**config.mk**
```make
export PLATFORM = ihp-sg13g2
export DESIGN_NAME = exp_bus_cap
export DESIGN_NICKNAME = d
export VERILOG_FILES = /design/src/rtl/exp_bus_cap.sv
export SDC_FILE = /design/constraint.sdc
export NUM_CORES = 1
export LEC_CHECK = 0
export ABC_CLOCK_PERIOD_IN_PS = 3200
export BUFFER_PORTS_ARGS = -buffer_cell sg13g2_buf_4
export CAP_MARGIN = 15
export CORE_MARGIN = 35
export CORE_UTILIZATION = 35
export DETAILED_ROUTE_END_ITERATION = 10
export GPL_TIMING_DRIVEN = 0
export PLACE_DENSITY_LB_ADDON = 0.08
export SKIP_CTS_REPAIR_TIMING = 1
export SLEW_MARGIN = 20
export SYNTH_ARGS = -nofsm -noshare
export SYNTH_HDL_FRONTEND = slang
export SYNTH_SLANG_ARGS = --single-unit
export TNS_END_PERCENT = 20
```
**constraint.sdc**
```tcl
create_clock -name clk -period 3.2 [get_ports clk]
set_clock_uncertainty 0.15 [all_clocks]
set_input_delay 0.48 -clock clk [delete_from_list [all_inputs] [get_ports clk]]
set_output_delay 0.48 -clock clk [all_outputs]
set_load 0.05 [all_outputs]
```
**src/rtl/exp_bus_cap.sv**
```systemverilog
// exp_bus_cap: turns the raw asynchronous console expansion bus into clean,
// single-clock read/write events for the downstream device hub.
// Strobes and bus lines are synchronized through equal-depth pipelines.
// A filtered FSM then qualifies cycles, latches address/data and pulses cyc_rd/cyc_wr.
// A saturating counter records oe/we-both-active protocol violations.
module exp_bus_cap #(
    parameter int ADDR_W   = 21,
    parameter int SYNC_STG = 2,
    parameter int FILT     = 2
) (
    input  logic              clk,
    input  logic              rst_n,
    input  logic [ADDR_W-1:0] bus_addr,
    input  logic [7:0]        bus_dat,
    input  logic              bus_ce_n,
    input  logic              bus_oe_n,
    input  logic              bus_we_n,
    output logic [ADDR_W-1:0] cyc_addr,
    output logic [7:0]        cyc_dat,
    output logic              cyc_rd,
    output logic              cyc_wr,
    output logic              cyc_act,
    output logic [7:0]        err_cnt
);

    localparam logic [3:0] FILT_W = 4'(FILT);

    typedef enum logic [2:0] {
        WAIT_IDLE,
        IDLE,
        ARM,
        RD,
        WR,
        REL
    } state_t;

    // Synchronizer pipelines; strobes idle high, bus lines idle low.
    logic [SYNC_STG-1:0] r_ceSync;
    logic [SYNC_STG-1:0] r_oeSync;
    logic [SYNC_STG-1:0] r_weSync;
    logic [SYNC_STG-1:0] r_fill;
    logic [ADDR_W-1:0]   r_addrSync [SYNC_STG];
    logic [7:0]          r_datSync  [SYNC_STG];

    state_t      r_state;
    state_t      w_nextState;
    logic [2:0]  r_cnt;
    logic [2:0]  w_nextCnt;

    logic [ADDR_W-1:0] r_cycAddr;
    logic [7:0]        r_cycDat;
    logic [7:0]        r_shadow;
    logic [7:0]        r_errCnt;
    logic              r_cycRd;
    logic              r_cycWr;
    logic              r_cycAct;

    logic              w_ceN;
    logic              w_oeN;
    logic              w_weN;
    logic              w_syncFull;
    logic [ADDR_W-1:0] w_addr;
    logic [7:0]        w_dat;
    logic              w_idleAll;
    logic              w_start;
    logic              w_rdEnd;
    logic              w_wrEnd;
    logic              w_wrHold;
    logic              w_cntHit;
    logic              w_armHit;

    logic              w_qualify;
    logic              w_rdPulse;
    logic              w_wrDone;
    logic              w_cycEnd;
    logic              w_violation;
    logic              w_capture;

    // Shift every bus line through the same number of flops so address and
    // data stay aligned with the strobes; r_fill marks when the pipe holds
    // real samples rather than reset values.
    always_ff @(posedge clk or negedge rst_n) begin
        if (!rst_n) begin
            r_ceSync <= '1;
            r_oeSync <= '1;
            r_weSync <= '1;
            r_fill   <= '0;
            for (int i = 0; i < SYNC_STG; i++) begin
                r_addrSync[i] <= '0;
                r_datSync[i]  <= '0;
            end
        end else begin
            r_ceSync <= {r_ceSync[SYNC_STG-2:0], bus_ce_n};
            r_oeSync <= {r_oeSync[SYNC_STG-2:0], bus_oe_n};
            r_weSync <= {r_weSync[SYNC_STG-2:0], bus_we_n};
            r_fill   <= {r_fill[SYNC_STG-2:0], 1'b1};
            r_addrSync[0] <= bus_addr;
            r_datSync[0]  <= bus_dat;
            for (int i = 1; i < SYNC_STG; i++) begin
                r_addrSync[i] <= r_addrSync[i-1];
                r_datSync[i]  <= r_datSync[i-1];
            end
        end
    end

    assign w_ceN      = r_ceSync[SYNC_STG-1];
    assign w_oeN      = r_oeSync[SYNC_STG-1];
    assign w_weN      = r_weSync[SYNC_STG-1];
    assign w_syncFull = r_fill[SYNC_STG-1];
    assign w_addr     = r_addrSync[SYNC_STG-1];
    assign w_dat      = r_datSync[SYNC_STG-1];

    assign w_idleAll = w_ceN & w_oeN & w_weN & w_syncFull;
    assign w_start   = ~w_ceN & (~w_oeN | ~w_weN);
    assign w_rdEnd   = w_ceN | w_oeN;
    assign w_wrEnd   = w_ceN | w_weN;
    assign w_wrHold  = ~w_ceN & ~w_weN;

    // The sample that moved IDLE to ARM counts toward the filter, so ARM
    // needs one sample fewer than the other states.
    assign w_cntHit = ({1'b0, r_cnt} + 4'd1) >= FILT_W;
    assign w_armHit = ({1'b0, r_cnt} + 4'd2) >= FILT_W;

    // State register.
    always_ff @(posedge clk or negedge rst_n) begin
        if (!rst_n) begin
            r_state <= WAIT_IDLE;
            r_cnt   <= '0;
        end else begin
            r_state <= w_nextState;
            r_cnt   <= w_nextCnt;
        end
    end

    // Next-state, filter counter and the one-cycle action strobes for the datapath.
    always_comb begin
        w_nextState = r_state;
        w_nextCnt   = r_cnt;
        w_qualify   = 1'b0;
        w_rdPulse   = 1'b0;
        w_wrDone    = 1'b0;
        w_cycEnd    = 1'b0;
        w_violation = 1'b0;
        w_capture   = 1'b0;
        case (r_state)
            WAIT_IDLE: begin
                if (w_idleAll) begin
                    if (w_cntHit) begin
                        w_nextState = IDLE;
                        w_nextCnt   = '0;
                    end else begin
                        w_nextCnt = r_cnt + 3'd1;
                    end
                end else begin
                    w_nextCnt = '0;
                end
            end
            IDLE: begin
                w_nextCnt = '0;
                if (w_start) begin
                    w_nextState = ARM;
                end
            end
            ARM: begin
                if (!w_start) begin
                    w_nextState = IDLE;
                    w_nextCnt   = '0;
                end else if (w_armHit) begin
                    w_qualify = 1'b1;
                    w_nextCnt = '0;
                    if (!w_weN) begin
                        w_nextState = WR;
                        w_capture   = 1'b1;
                        w_violation = ~w_oeN;
                    end else begin
                        w_nextState = RD;
                        w_rdPulse   = 1'b1;
                    end
                end else begin
                    w_nextCnt = r_cnt + 3'd1;
                end
            end
            RD: begin
                if (w_rdEnd) begin
                    if (w_cntHit) begin
                        w_nextState = IDLE;
                        w_nextCnt   = '0;
                        w_cycEnd    = 1'b1;
                    end else begin
                        w_nextCnt = r_cnt + 3'd1;
                    end
                end else begin
                    w_nextCnt = '0;
                end
            end
            WR: begin
                w_capture = w_wrHold;
                if (w_wrEnd) begin
                    if (w_cntHit) begin
                        w_nextState = IDLE;
                        w_nextCnt   = '0;
                        w_wrDone    = 1'b1;
                        w_cycEnd    = 1'b1;
                    end else begin
                        w_nextCnt = r_cnt + 3'd1;
                    end
                end else begin
                    w_nextCnt = '0;
                end
            end
            default: begin
                w_nextState = IDLE;
                w_nextCnt   = '0;
            end
        endcase
    end

    // Output registers: address latch, write shadow, pulses, activity flag and violation counter.
    always_ff @(posedge clk or negedge rst_n) begin
        if (!rst_n) begin
            r_cycAddr <= '0;
            r_cycDat  <= '0;
            r_shadow  <= '0;
            r_errCnt  <= '0;
            r_cycRd   <= 1'b0;
            r_cycWr   <= 1'b0;
            r_cycAct  <= 1'b0;
        end else begin
            r_cycRd <= w_rdPulse;
            r_cycWr <= w_wrDone;
            if (w_qualify) begin
                r_cycAddr <= w_addr;
                r_cycAct  <= 1'b1;
            end else if (w_cycEnd) begin
                r_cycAct <= 1'b0;
            end
            if (w_capture) begin
                r_shadow <= w_dat;
            end
            if (w_wrDone) begin
                r_cycDat <= r_shadow;
            end
            if (w_violation && (r_errCnt != 8'hFF)) begin
                r_errCnt <= r_errCnt + 8'd1;
            end
        end
    end

    assign cyc_addr = r_cycAddr;
    assign cyc_dat  = r_cycDat;
    assign cyc_rd   = r_cycRd;
    assign cyc_wr   = r_cycWr;
    assign cyc_act  = r_cycAct;
    assign err_cnt  = r_errCnt;

endmodule

```
# Word level (Yosys, flattened, before mapping)
# Index checks and enable logic that the tools add are counted.
# word_totals
ff_bits	120
in_bits	34
output_inout_bits	40
wordCells	86
# classes
add_sub_neg	4
magnitude_cmp	2
n_eq_ne	10
mux	38
bitwise_logic	11
reduce_logical	4
# op_table
op	count
$mux 3	14
$mux 1	20
$pmux 3 s5	1
$pmux 3 s4	1
$add 8x1->8 const B	1
$ge 4x2->1 const B	2
$ne 2x2->1 const B	4
$ne 8x8->1 const B	1
$eq 3x2->1 const B	2
$and 1x1->1	5
$reduce_and 5->1	1
$add 3x1->4 const B	1
$add 3x2->4 const B	1
$pmux 1 s2	2
$add 3x1->3 const B	1
$eq 3x1->1 const B	1
$eq 3x3->1 const B	1
$logic_not 3->1	1
$ne 3x3->1 const B	1
$not 1->1	3
$or 1x1->1	3
$reduce_bool 2->1	1
$logic_and 1x1->1	1

# Depth between registers and ports, before layout
# Gate-level depths: netlist of the first run.
# depth
ltp_word	7
ltp_mapped	7
ltp_nobuf	4

# Worst setup path after synthesis of the first run
# No wires, ideal clock.
# synth_path
path_type	reg2reg
from	register r_errCnt[0], in the netlist err_cnt[0]
to	register r_errCnt[6], in the netlist err_cnt[6]
setup_ns	0.122
t_arrival_ns	1.032
required_ns	2.928
path_slack_ns	1.896
path_stages_with_launch	5
period_less_slack_ns	1.304
cell_sequence	dfrbpq_1 > nand4_1 > nor4_2 > nand3_1 > mux2_1
# synth_between
elab_chain_cells	2
elab_cells_between_ends	3
classes_between	add/sub: 1; eq/ne: 1; reduce/logical: 1
# synth_lines
item	line_no	rtl
from (decl)	53	logic [7:0] r_errCnt;
from (signal assigned)	244	r_errCnt <= r_errCnt + 8'd1;
parallel branches: the longest is 2 deep, another holds $add 8x1->8	--	
# Several ways; the timed one is not identified.
# A chain may end at the register's enable or synchronous reset.

# Worst setup path after layout of the first run
# layout_path
from	register r_ceSync[1]
to	register r_cycAddr[7], in the netlist cyc_addr[7]
# layout_between
elab_chain_cells	4
# layout_lines
item	line_no	rtl
from (decl)	38	logic [SYNC_STG-1:0] r_ceSync;
from (signal assigned)	93	r_ceSync <= {r_ceSync[SYNC_STG-2:0], bus_ce_n};
$not 1->1	114	assign w_start = ~w_ceN & (~w_oeN | ~w_weN);
$and 1x1->1	114	
$mux 1	165	if (!w_start) begin
$mux 1	145	case (r_state)
to (signal assigned)	232	r_cycAddr <= w_addr;
to (decl)	50	logic [ADDR_W-1:0] r_cycAddr;
# No other way between the ends.

==> results of run 1 <==
## area by class of cell
cell class,count,area (um^2)
Buffer,6,72.6
Clock buffer,49,1500
Clock inverter,10,54.4
Fill cell,1061,10100
Inverter,11,59.9
Multi-Input combinational cell,104,1350
Sequential cell,118,5780
Tie cell,1,7.26
Timing Repair Buffer,99,1250
## where the power goes
part / total [mW] / internal [mW] / switching (mW)
Combinational: 0.763 / 0.335 / 0.429
Sequential: 2.41 / 2.33 / 0.0883
Clock: 2.05 / 1.49 / 0.568
## metal layers
layer / up-vias / global-route usage [%] / part of all wire (%)
Metal1: 1237 / - / -
Metal2: 922 / 9.27 / 58
Metal3: 2 / 5.83 / 42
Metal4: 0 / 0 / 0.099
Metal5: - / 0 / 0
## path summary, 6_finish.rpt
check,startpoint,end,slack [ns],depth (start not counted)
min,r_addrSync[21],w_addr[0],0.03,0
min reg2reg,r_addrSync[21],w_addr[0],0.03,0
max reg2reg,r_ceSync[1],cyc_addr[7],1.68,5
max in group asynchronous,rst_n,r_addrSync[35],1.82,5
max,r_ceSync[1],cyc_addr[7],1.68,5
min in group asynchronous,rst_n,r_state[1],0.33,2
## cells in the final DEF (no fill, tap or decap), drive strengths merged, types with 2 or more instances in the layout
cell	synthesis	layout
dfrbpq	118	118
nor4	4	4
nor2b	3	3
nand2b	2	2
nand4	5	5
nand2	8	8
nor3	3	3
a21oi	8	8
mux2	40	40
a22oi	3	3
nor2	8	8
nand3	7	7
buf	6	154
or2	2	2
inv	11	21
o21ai	7	7
## logic make-up after synthesis
family                    count (synthesis)  share of synthesized area, %
DFF                                     118                          79.5
and+or+nand+nor                          45                          6.09
muxes                                    40                          9.98
AOI/OAI and AO/OA                        18                          2.32
buffers and inverters                    17                          1.82
xor gates and xnor gates                  1                         0.200
other                                     1                        0.0998
## flip-flops by register name, indices dropped and copies added (netlist names), 8 cells and up
signal and flops:
r_shadow 8, r_datSync 8, w_dat 8, err_cnt 8, w_addr 21, r_addrSync 21
cyc_dat 8, cyc_addr 21
## Yosys cell counts
cell / number
nor3_1: 1
nor3_2: 2
or2_1: 2
nand2b_1: 2
nor4_2: 2
and2_1: 1
buf_8: 1
nor4_1: 2
a22oi_1: 3
xnor2_1: 1
or3_1: 1
nand3b_1: 1
dfrbpq_1: 118
nand4_1: 5
tiehi: 1
a21oi_1: 8
mux2_1: 40
nor2b_1: 3
nand2_1: 8
buf_1: 1
o21ai_1: 7
buf_2: 3
nor2_1: 7
buf_4: 1
nand3_1: 7
nor2_2: 1
inv_1: 11
## through the flow
step	setup slack, ns	cell area (um^2)	instances	hold slack, ns
finish	1.68	10100	398	0.0267
global route	1.52	10100	398	0.00128
CTS	1.63	10100	398	0.0258
detailed placement	1.39	8520	339	0.0342
global placement	1.53	8330	313	0.0340
floorplan	1.90	7270	240	0.0336
==> summary.md, run 1 <==
| Metric | Value |
|---|---|
| Pwr per Cell Area | 519 nW/um^2 |
| Core Footprint | 20,100 um^2 |
| Final Hold Viols | 0 |
| Die Span X | 214 um |
| First drt pass iteration count | 4 |
| Yosys top cell by area | dfrbpq_1 |
| Failing checks | max-fanout violations |
| CTS tree | done |
| DR WL Metal3 | 5150 um |
| Flops & latches, synth | 118 |
| Unrepaired setup endpoints after global routing | no |
| Max-slew headroom | 88.7% |
| Routability cong. | 0.499 |
| Drt wl/cell | 30.6 um |
| Routed Metal2 length | 7010 um |
| CP startpoint kind | flip-flop |
| Syn_nets | 274 |
| Wire length on Metal4 | 12 um |
| Vias in the first global route | 2,474 |
| Sequential element share of the synthesized area | 79.5% |
| Hold Path Class | flip-flop to flip-flop |
| Global-route wire length before repair | 18,300 um |
| Setup TNS | 0 ns |
| Cell Rows | 37 |
| Die H | 214 um |
| Post-synthesis average cell area | 30.3 um^2 |
| Detailed router's first-iteration violation count | 51 |
| Clock Tree Root | buf_8 |
| CP bufs+invs | 2 |
| Netlist cell types | 27 |
| Mapped Area | 7270 um^2 |
| IO Count | 74 |
| Worst skew pair latency | 0.36 ns |
| Final Core Density | 50.0% |
| Total GRT Usage | 3.69% |
| Via-per-instance ratio | 5.43 |
| Via count | 2,161 |
| Slew Limit Fails | 0 |
| Maximum fanout along the worst path | 8 |
| Worst setup EP type | flip-flop |
| Power Total | 5.23 mW |
| DP HPWL | 8660 um |
| Initial cell density of the core | 36.1% |
| Num CTS Buffers | 49 |
| Main area contributors after synthesis | dfrbpq_1, mux2_1, a21oi_1, nand3_1, o21ai_1 |
| CP Data Required Time | 3.29 ns |
| Initial antenna violation count | 0 |
| Post-synthesis instance total | 240 |
| Final setup vio count | 0 |
| PortBufs | 73 |
| CTS Buffer Depth | 3 |
| Crit-path cells | nand2_1 -> nor3_2 -> buf_2 -> buf_1 -> mux2_1 |
| Worst IR drop on VDD | 0.00368 V |
| Worst-Margin Slew | 0.284 ns |
| P_leak | 725 nW |
| Total gr overflow | 0 |
| Pin count of the biggest net entering global routing | 17 |
| CTS Sinks | 118 |
| Worst stage delay on the critical path | 0.24 ns |
| FMAX | 659 MHz |
| Synth warn | 1 |
| Fin crit period | 1.52 ns |
| Die area | 45,900 um^2 |
| Area Overhead vs Synth | 38.6% |
| H-Tree Level Count | 5 |
| # Max-Cap Violations | 0 |
| Max-fanout violation count | 1 |
| Share of layout cells above drive strength 1 | 33.2% |
| Clock slew at reported path FFs | 0.03 ns |
| Diodes inserted | 0 |
| Routed wire length | 12,200 um |
| Worst Path Class, Setup | flip-flop to flip-flop |
| DRC Markers | 0 |
| Status | complete, but fails checks |
| Post-route ant nets | 0 |
| Slowest-stage cell, CP | dfrbpq_1 |
| Tapcells | 0 |
| Synth top area share | 79.5% |
| CP arrival | 1.60 ns |
| CP delay by family, top | simple AND/OR/NAND/NOR gates |
| Nets | 424 |
| Final Cycle Share | 47.4% |
Note: power is estimated with default switching activity, not from simulation.
==> inputs of run 2 (changes only) <==
--- a/config.mk
+++ b/config.mk
@@ -5,7 +5,7 @@
 export SDC_FILE = /design/constraint.sdc
 export NUM_CORES = 1
 export LEC_CHECK = 0
-export ABC_CLOCK_PERIOD_IN_PS = 3200
+export ABC_CLOCK_PERIOD_IN_PS = 1260
 export BUFFER_PORTS_ARGS = -buffer_cell sg13g2_buf_4
 export CAP_MARGIN = 15
 export CORE_MARGIN = 35
==> constraint.sdc (replaced) <==
create_clock -name clk -period 1.26 [get_ports clk]
set_clock_uncertainty 0.15 [all_clocks]
set_input_delay 0.189 -clock clk [delete_from_list [all_inputs] [get_ports clk]]
set_output_delay 0.189 -clock clk [all_outputs]
set_load 0.05 [all_outputs]
==> run 2 against run 1 <==
Against the previous run: the flow still finishes with violations (max-fanout violations); via count is 12% higher; routed wire length grew 7.6%; sequential power grew to 2.6 times the previous value; worst hold slack improved by 0.0093 ns; critical endpoint is now cyc_addr[14]; global-route usage up 0.14 points; register-to-register slack worse by 1.6 ns; total power rose to 2.6 times the previous value.
==> summary.md, run 2 (synthesized netlist as in run 1, its figures left out) <==
| Metric | Value |
|---|---|
| Num CTS Buffers | 49 (unchanged) |
| CTS Sinks | 118 (unchanged) |
| Final Non-Filler Cells | 446 (+12%) |
| Total GRT Usage | 3.83% (+0.14 points) |
| FMAX | 820 MHz (+24%) |
| Most used cell, CP | buf_8 |
| Crit-path cells | or2_1 -> buf_8 -> nor3_2 -> buf_2 -> buf_8 -> mux2_1 |
| Clk pwr share | 38.5% (-0.8 points) |
| Sw Pwr | 2.83 mW (+160%) |
| Final setup vio count | 0 (unchanged) |
| Pin count of the biggest net entering global routing | 17 (unchanged) |
| H-Tree Level Count | 5 (unchanged) |
| Max-fanout violation count | 1 (unchanged) |
| Final Cycle Share | 96.7% (+49 points) |
| Unrepaired setup endpoints after global routing | yes |
| Core Footprint | 20,100 um^2 (unchanged) |
| Final Core Density | 53.7% (+3.7 points) |
| Via count | 2,428 (+12%) |
| Most frequent cells in the layout | dfrbpq_1, buf_4, mux2_1 |
| Diodes inserted | 0 (unchanged) |
| CP delay by family, top | buffers and inverters |
| # Max-Cap Violations | 0 (unchanged) |
| Routability cong. | 0.503 (+0.66%) |
| Worst skew pair latency | 0.36 ns (about the same) |
| Power Total | 13.5 mW (+160%) |
| Reg2reg setup slack | 0.04 ns (-1.64 ns) |
| Nets | 472 (+11%) |
| Pwr per Cell Area | 1250 nW/um^2 (+140%) |
| Cell Rows | 37 (unchanged) |
| Worst stage delay on the critical path | 0.19 ns (-0.05 ns) |
| Die Span X | 214 um (unchanged) |
| DP HPWL | 9050 um (+4.6%) |
| Fin crit period | 1.22 ns (-0.299 ns) |
| CP Data Required Time | 1.35 ns (-1.94 ns) |
| Fill cell count | 1,020 (-3.9%) |
| Combinational power share | 16.0% (+1.4 points) |
| Die area | 45,900 um^2 (unchanged) |
| Initial antenna violation count | 0 (unchanged) |
| P_leak | 694 nW (-4.3%) |
| Hold Path Class | flip-flop to flip-flop |
| Hold_ws | 0.0360 ns (+0.00931 ns) |
| Vias in the first global route | 2,509 (+1.4%) |
| IO Count | 74 (unchanged) |
| Via-per-instance ratio | 5.44 (+0.26%) |
| CP arrival | 1.31 ns (-0.29 ns) |
| Placed Cells | 339 (unchanged) |
| Worst IR drop on VDD | 0.00764 V (+110%) |
| Max-slew headroom | 87.8% (-0.89 points) |
| Worst setup EP type | flip-flop |
| CTS Buffer Depth | 3 (unchanged) |
| Die H | 214 um (unchanged) |
| Failing checks | max-fanout violations |
| First drt pass iteration count | 4 (unchanged) |
| Slew Limit Fails | 0 (unchanged) |
| Status | complete, but fails checks |
| CP startpoint kind | flip-flop |
| Final Hold Viols | 0 (unchanged) |
| CTS tree | done |
| Drt wl/cell | 29.4 um (-4.0%) |
| Switching Fraction | 20.9% (+0.18 points) |
| Slowest-stage cell, CP | dfrbpq_2 |
| Routed wire length | 13,100 um (+7.6%) |
| Maximum fanout along the worst path | 8 (unchanged) |
| Tapcells | 0 (unchanged) |
| Worst Path Class, Setup | flip-flop to flip-flop |
| Area Overhead vs Synth | 48.8% |
| Clock Tree Root | buf_8 |
| Total gr overflow | 0 (unchanged) |
| Global-route wire length before repair | 18,800 um (+2.9%) |
| CP bufs+invs | 3 (+1) |
| DRC Markers | 0 (unchanged) |
| Clock slew at reported path FFs | 0.02 ns (about the same) |
| Setup ws final | 0.0410 ns (-1.64 ns) |
| Initial cell density of the core | 36.1% (unchanged) |
| Share of layout cells above drive strength 1 | 34.1% (+0.91 points) |
| Pint | 10.7 mW (+160%) |
| Flop pwr share | 45.5% (-0.6 points) |
| Worst-Margin Slew | 0.307 ns (+0.0222 ns) |
| Pre-CTS WS | -0.317 ns (-1.71 ns) |
| PortBufs | 73 (unchanged) |
| Post-route ant nets | 0 (unchanged) |
| Detailed router's first-iteration violation count | 84 (+65%) |
| Most common cell after layout, fill and taps aside | dfrbpq_1 |
-- run 2: layout make-up --
cell class                 count  area (um^2)  share of cell area, %
multi-input combinational    104         1360                   12.6
tie                            1         7.26                 0.0671
clock buffer                  49         1500                   13.9
buffer                         5         59.9                  0.553
timing repair buffer         148         1980                   18.3
inverter                      11         59.9                  0.553
sequential                   118         5800                   53.6
clock inverter                10         54.4                  0.503
-- run 2: through the flow --
stage | cell area (um^2) | TNS (ns)
4_1_cts | 10100 | -7.76
3_3_place_gp | 8340 | -12.74
6_report | 10800 | 0
2_1_floorplan | 7280 | 0
3_5_place_dp | 8530 | -14.52
5_1_grt | 10800 | -0.190
-- run 2: worst paths after layout --
path | depth (start not counted) | startpoint | to
min | 0 | r_addrSync[34] | w_addr[13]
min in group asynchronous | 3 | rst_n | w_addr[2]
max | 6 | r_state[2] | cyc_addr[14]
max in group asynchronous | 5 | rst_n | cyc_rd
min reg2reg | 0 | r_addrSync[34] | w_addr[13]
max reg2reg | 6 | r_state[2] | cyc_addr[14]
-- run 2: worst register-to-register path, stage by stage (launching register included) --
cell	delay [ns]
dfrbpq_2	0.19
or2_1	0.13
buf_8	0.09
nor3_2	0.14
buf_2	0.15
buf_8	0.10
mux2_1	0.16
-- run 2: metal layers --
metal	GRT usage, %	routed length (um)	vias to the layer above
Metal3	5.97	5590	14
Metal1	-	-	1332
Metal2	9.74	7450	1082
Metal4	0	46	0
Metal5	0	0	-
-- run 2: power by group through the flow --
stage	Sequential [mW]	Clock (mW)	Combinational, mW
4_1_cts	6.15	5.30	2.01
6_report	6.15	5.21	2.16
5_1_grt	6.20	5.48	2.31
2_1_floorplan	6.75	0	0.606
3_5_place_dp	6.18	0	2.00
3_3_place_gp	6.17	0	1.95
==> inputs of run 3 (changes only) <==
--- a/config.mk
+++ b/config.mk
@@ -5,13 +5,15 @@
 export SDC_FILE = /design/constraint.sdc
 export NUM_CORES = 1
 export LEC_CHECK = 0
-export ABC_CLOCK_PERIOD_IN_PS = 1260
+export ABC_CLOCK_PERIOD_IN_PS = 1200
 export BUFFER_PORTS_ARGS = -buffer_cell sg13g2_buf_4
 export CAP_MARGIN = 15
 export CORE_MARGIN = 35
 export CORE_UTILIZATION = 35
 export DETAILED_ROUTE_END_ITERATION = 10
+export GPL_ROUTABILITY_DRIVEN = 0
 export GPL_TIMING_DRIVEN = 0
+export HOLD_SLACK_MARGIN = 0.12
 export PLACE_DENSITY_LB_ADDON = 0.08
 export SKIP_CTS_REPAIR_TIMING = 1
 export SLEW_MARGIN = 20
==> constraint.sdc (replaced) <==
create_clock -name clk -period 1.2 [get_ports clk]
set_clock_uncertainty 0.15 [all_clocks]
set_input_delay 0.18 -clock clk [delete_from_list [all_inputs] [get_ports clk]]
set_output_delay 0.18 -clock clk [all_outputs]
set_load 0.05 [all_outputs]
==> run 3 against run 2 <==
Against the previous run: the run ends with max-fanout violations, negative setup slack unresolved; via count is 3.4% higher; routed wire length up 4.4%; critical endpoint is now cyc_addr[12]; sequential share of layout area is 3.3 points lower; final cell count up 8.7%; total power up 5.9%; largest cell class unchanged; clock power increased by 6.1%; worst hold slack better by 0.0076 ns; combinational power grew 7%; die area unchanged; flip-flop and latch count stayed put; final area is 6.5% higher; global-route usage decreased by 0.099 points.
==> summary.md, run 3 (synthesized netlist as in run 1, its figures left out) <==
| Metric | Value |
|---|---|
| H-Tree Level Count | 5 (unchanged) |
| Final setup vio count | 10 (+10) |
| Worst IR drop on VDD | 0.00611 V (-20%) |
| Cell Rows | 37 (unchanged) |
| Die Span X | 214 um (unchanged) |
| CTS Buffer Depth | 3 (unchanged) |
| Placed inst area | 8530 um^2 (unchanged) |
| Worst setup path start | r_state[0] |
| Worst-Margin Slew | 0.287 ns (-0.0195 ns) |
| Core Footprint | 20,100 um^2 (unchanged) |
| Worst setup EP type | flip-flop |
| CTS Sinks | 118 (unchanged) |
| Initial antenna violation count | 0 (unchanged) |
| Die H | 214 um (unchanged) |
| Area Overhead vs Synth | 58.5% |
| Diodes inserted | 0 (unchanged) |
| Via count | 2,510 (+3.4%) |
| CP arrival | 1.30 ns (about the same) |
| Tapcells | 0 (unchanged) |
| Drt wl/cell | 28.2 um (-4.0%) |
| Vias in the first global route | 2,504 (-0.20%) |
| Worst skew pair latency | 0.36 ns (about the same) |
| DRC Markers | 0 (unchanged) |
| Routed wire length | 13,700 um (+4.4%) |
| Fill cell count | 988 (-3.1%) |
| Final Hold Viols | 0 (unchanged) |
| Most frequent cells in the layout | dfrbpq_1, dlygate4sd3_1, buf_4 |
| Via-per-instance ratio | 5.18 (-4.9%) |
| CP Data Required Time | 1.29 ns (-0.06 ns) |
| CTS tree | done |
| R2r startpoint | r_state[0] |
| Final Cycle Share | 101% (+4.6 points) |
| Max-fanout violation count | 1 (unchanged) |
| GRT Metal4 Usage | 0% (unchanged) |
| Post-route ant nets | 0 (unchanged) |
| Num CTS Buffers | 49 (unchanged) |
| IO Count | 74 (unchanged) |
| Global-route wire length before repair | 18,400 um (-2.4%) |
| Detailed router's first-iteration violation count | 59 (-30%) |
| Clock slew at reported path FFs | 0.02 ns (about the same) |
| CP startpoint kind | flip-flop |
| Status | complete, but fails checks |
| Metal2 global-route usage | 9.06% (-0.68 points) |
| First drt pass iteration count | 4 (unchanged) |
| Sequential Area | 5800 um^2 (unchanged) |
| Hold_sp | r_oeSync[0] |
| Worst Path Class, Setup | flip-flop to flip-flop |
| Initial cell density of the core | 36.1% (unchanged) |
| DR WL Metal3 | 5800 um (+3.7%) |
| Fin crit period | 1.22 ns (-0.00227 ns) |
| Routed Metal2 length | 7800 um (+4.7%) |
| Pwr per Cell Area | 1240 nW/um^2 (-0.56%) |
| # Max-Cap Violations | 0 (unchanged) |
| FMAX | 822 MHz (+0.19%) |
| Most common cell after layout, fill and taps aside | dfrbpq_1 |
| Slew Limit Fails | 0 (unchanged) |
| Total GRT Usage | 3.73% (-0.099 points) |
| Wire length on Metal4 | 68 um (+48%) |
| Hold Path Class | flip-flop to flip-flop |
| Pin count of the biggest net entering global routing | 17 (unchanged) |
| DP HPWL | 8720 um (-3.7%) |
| Max-slew headroom | 88.6% (+0.78 points) |
| PortBufs | 73 (unchanged) |
| Nets | 510 (+8.1%) |
| Setup TNS | -0.0993 ns (-0.0993 ns) |
| Unrepaired setup endpoints after global routing | yes |
| Failing checks | max-fanout violations, negative setup slack |
| Metal3 Use GR | 6.15% (+0.18 points) |
| Multi-input gate area | 1360 um^2 (unchanged) |
| Share of layout cells above drive strength 1 | 31.5% (-2.5 points) |
| Clock Tree Root | buf_8 |
| Finished Cell Area | 11,500 um^2 (+6.5%) |
| P_leak | 665 nW (-4.2%) |
| Setup ws final | -0.0167 ns (-0.0577 ns) |
| Maximum fanout along the worst path | 8 (unchanged) |
| Die area | 45,900 um^2 (unchanged) |
| Total gr overflow | 0 (unchanged) |
| Busiest grt layer | Metal2 |
run 3: cell count changes in the layout (fill, tap and decap cells not counted):
| cell | previous run | this run |
|---|---|---|
| buf_16 | 16 | 17 |
| buf_1 | 35 | 31 |
| buf_8 | 38 | 39 |
| buf_4 | 75 | 73 |
| buf_2 | 6 | 7 |
| dlygate4sd3_1 | 32 | 74 |
run 3: through the flow:
stage	utilization, %	power [mW]	hold WS [ns]	setup WS, ns	instances
2_1_floorplan	-	7.72	0.0336	-0.00400	240
3_3_place_gp	41.4	8.54	0.0336	-0.183	313
3_5_place_dp	42.3	8.58	0.0342	-0.366	339
4_1_cts	50.1	14.2	-0.267	-0.369	399
5_1_grt	57.2	14.8	0.0455	-0.0695	485
6_report	57.2	14.3	0.0436	-0.0167	485
run 3: power breakdown:
group | internal (mW) | total (mW) | switching [mW]
clock network | 3.98 | 5.53 | 1.56
registers | 6.22 | 6.46 | 0.248
logic | 1.11 | 2.32 | 1.21
run 3: final timing paths:
kind	end	slack, ns	cells after the start
max reg2reg	cyc_addr[12]	-0.02	7
max in group asynchronous	r_datSync[13]	0.13	5
min in group asynchronous	r_state[1]	0.08	2
min	r_oeSync[1]	0.04	0
min reg2reg	r_oeSync[1]	0.04	0
max	cyc_addr[12]	-0.02	7
run 3: area by class of cell:
cell class	count	share of cell area [%]
timing repair buffer	186	23.1
clock buffer	50	13.1
tie	1	0.0630
multi-input combinational	104	11.8
inverter	11	0.519
buffer	5	0.645
sequential	118	50.3
clock inverter	10	0.472
run 3: per-layer routing:
metal	share of wire, %	vias up
Metal2	57	1086
Metal1	-	1411
Metal3	42	13
Metal4	0.50	0
Metal5	0	-
run 3: critical path, stage by stage (launching register included):
cell,delay [ns]
dfrbpq_2,0.20
or2_1,0.13
buf_8,0.09
nor3_2,0.10
buf_2,0.12
buf_8,0.08
buf_16,0.07
mux2_1,0.15
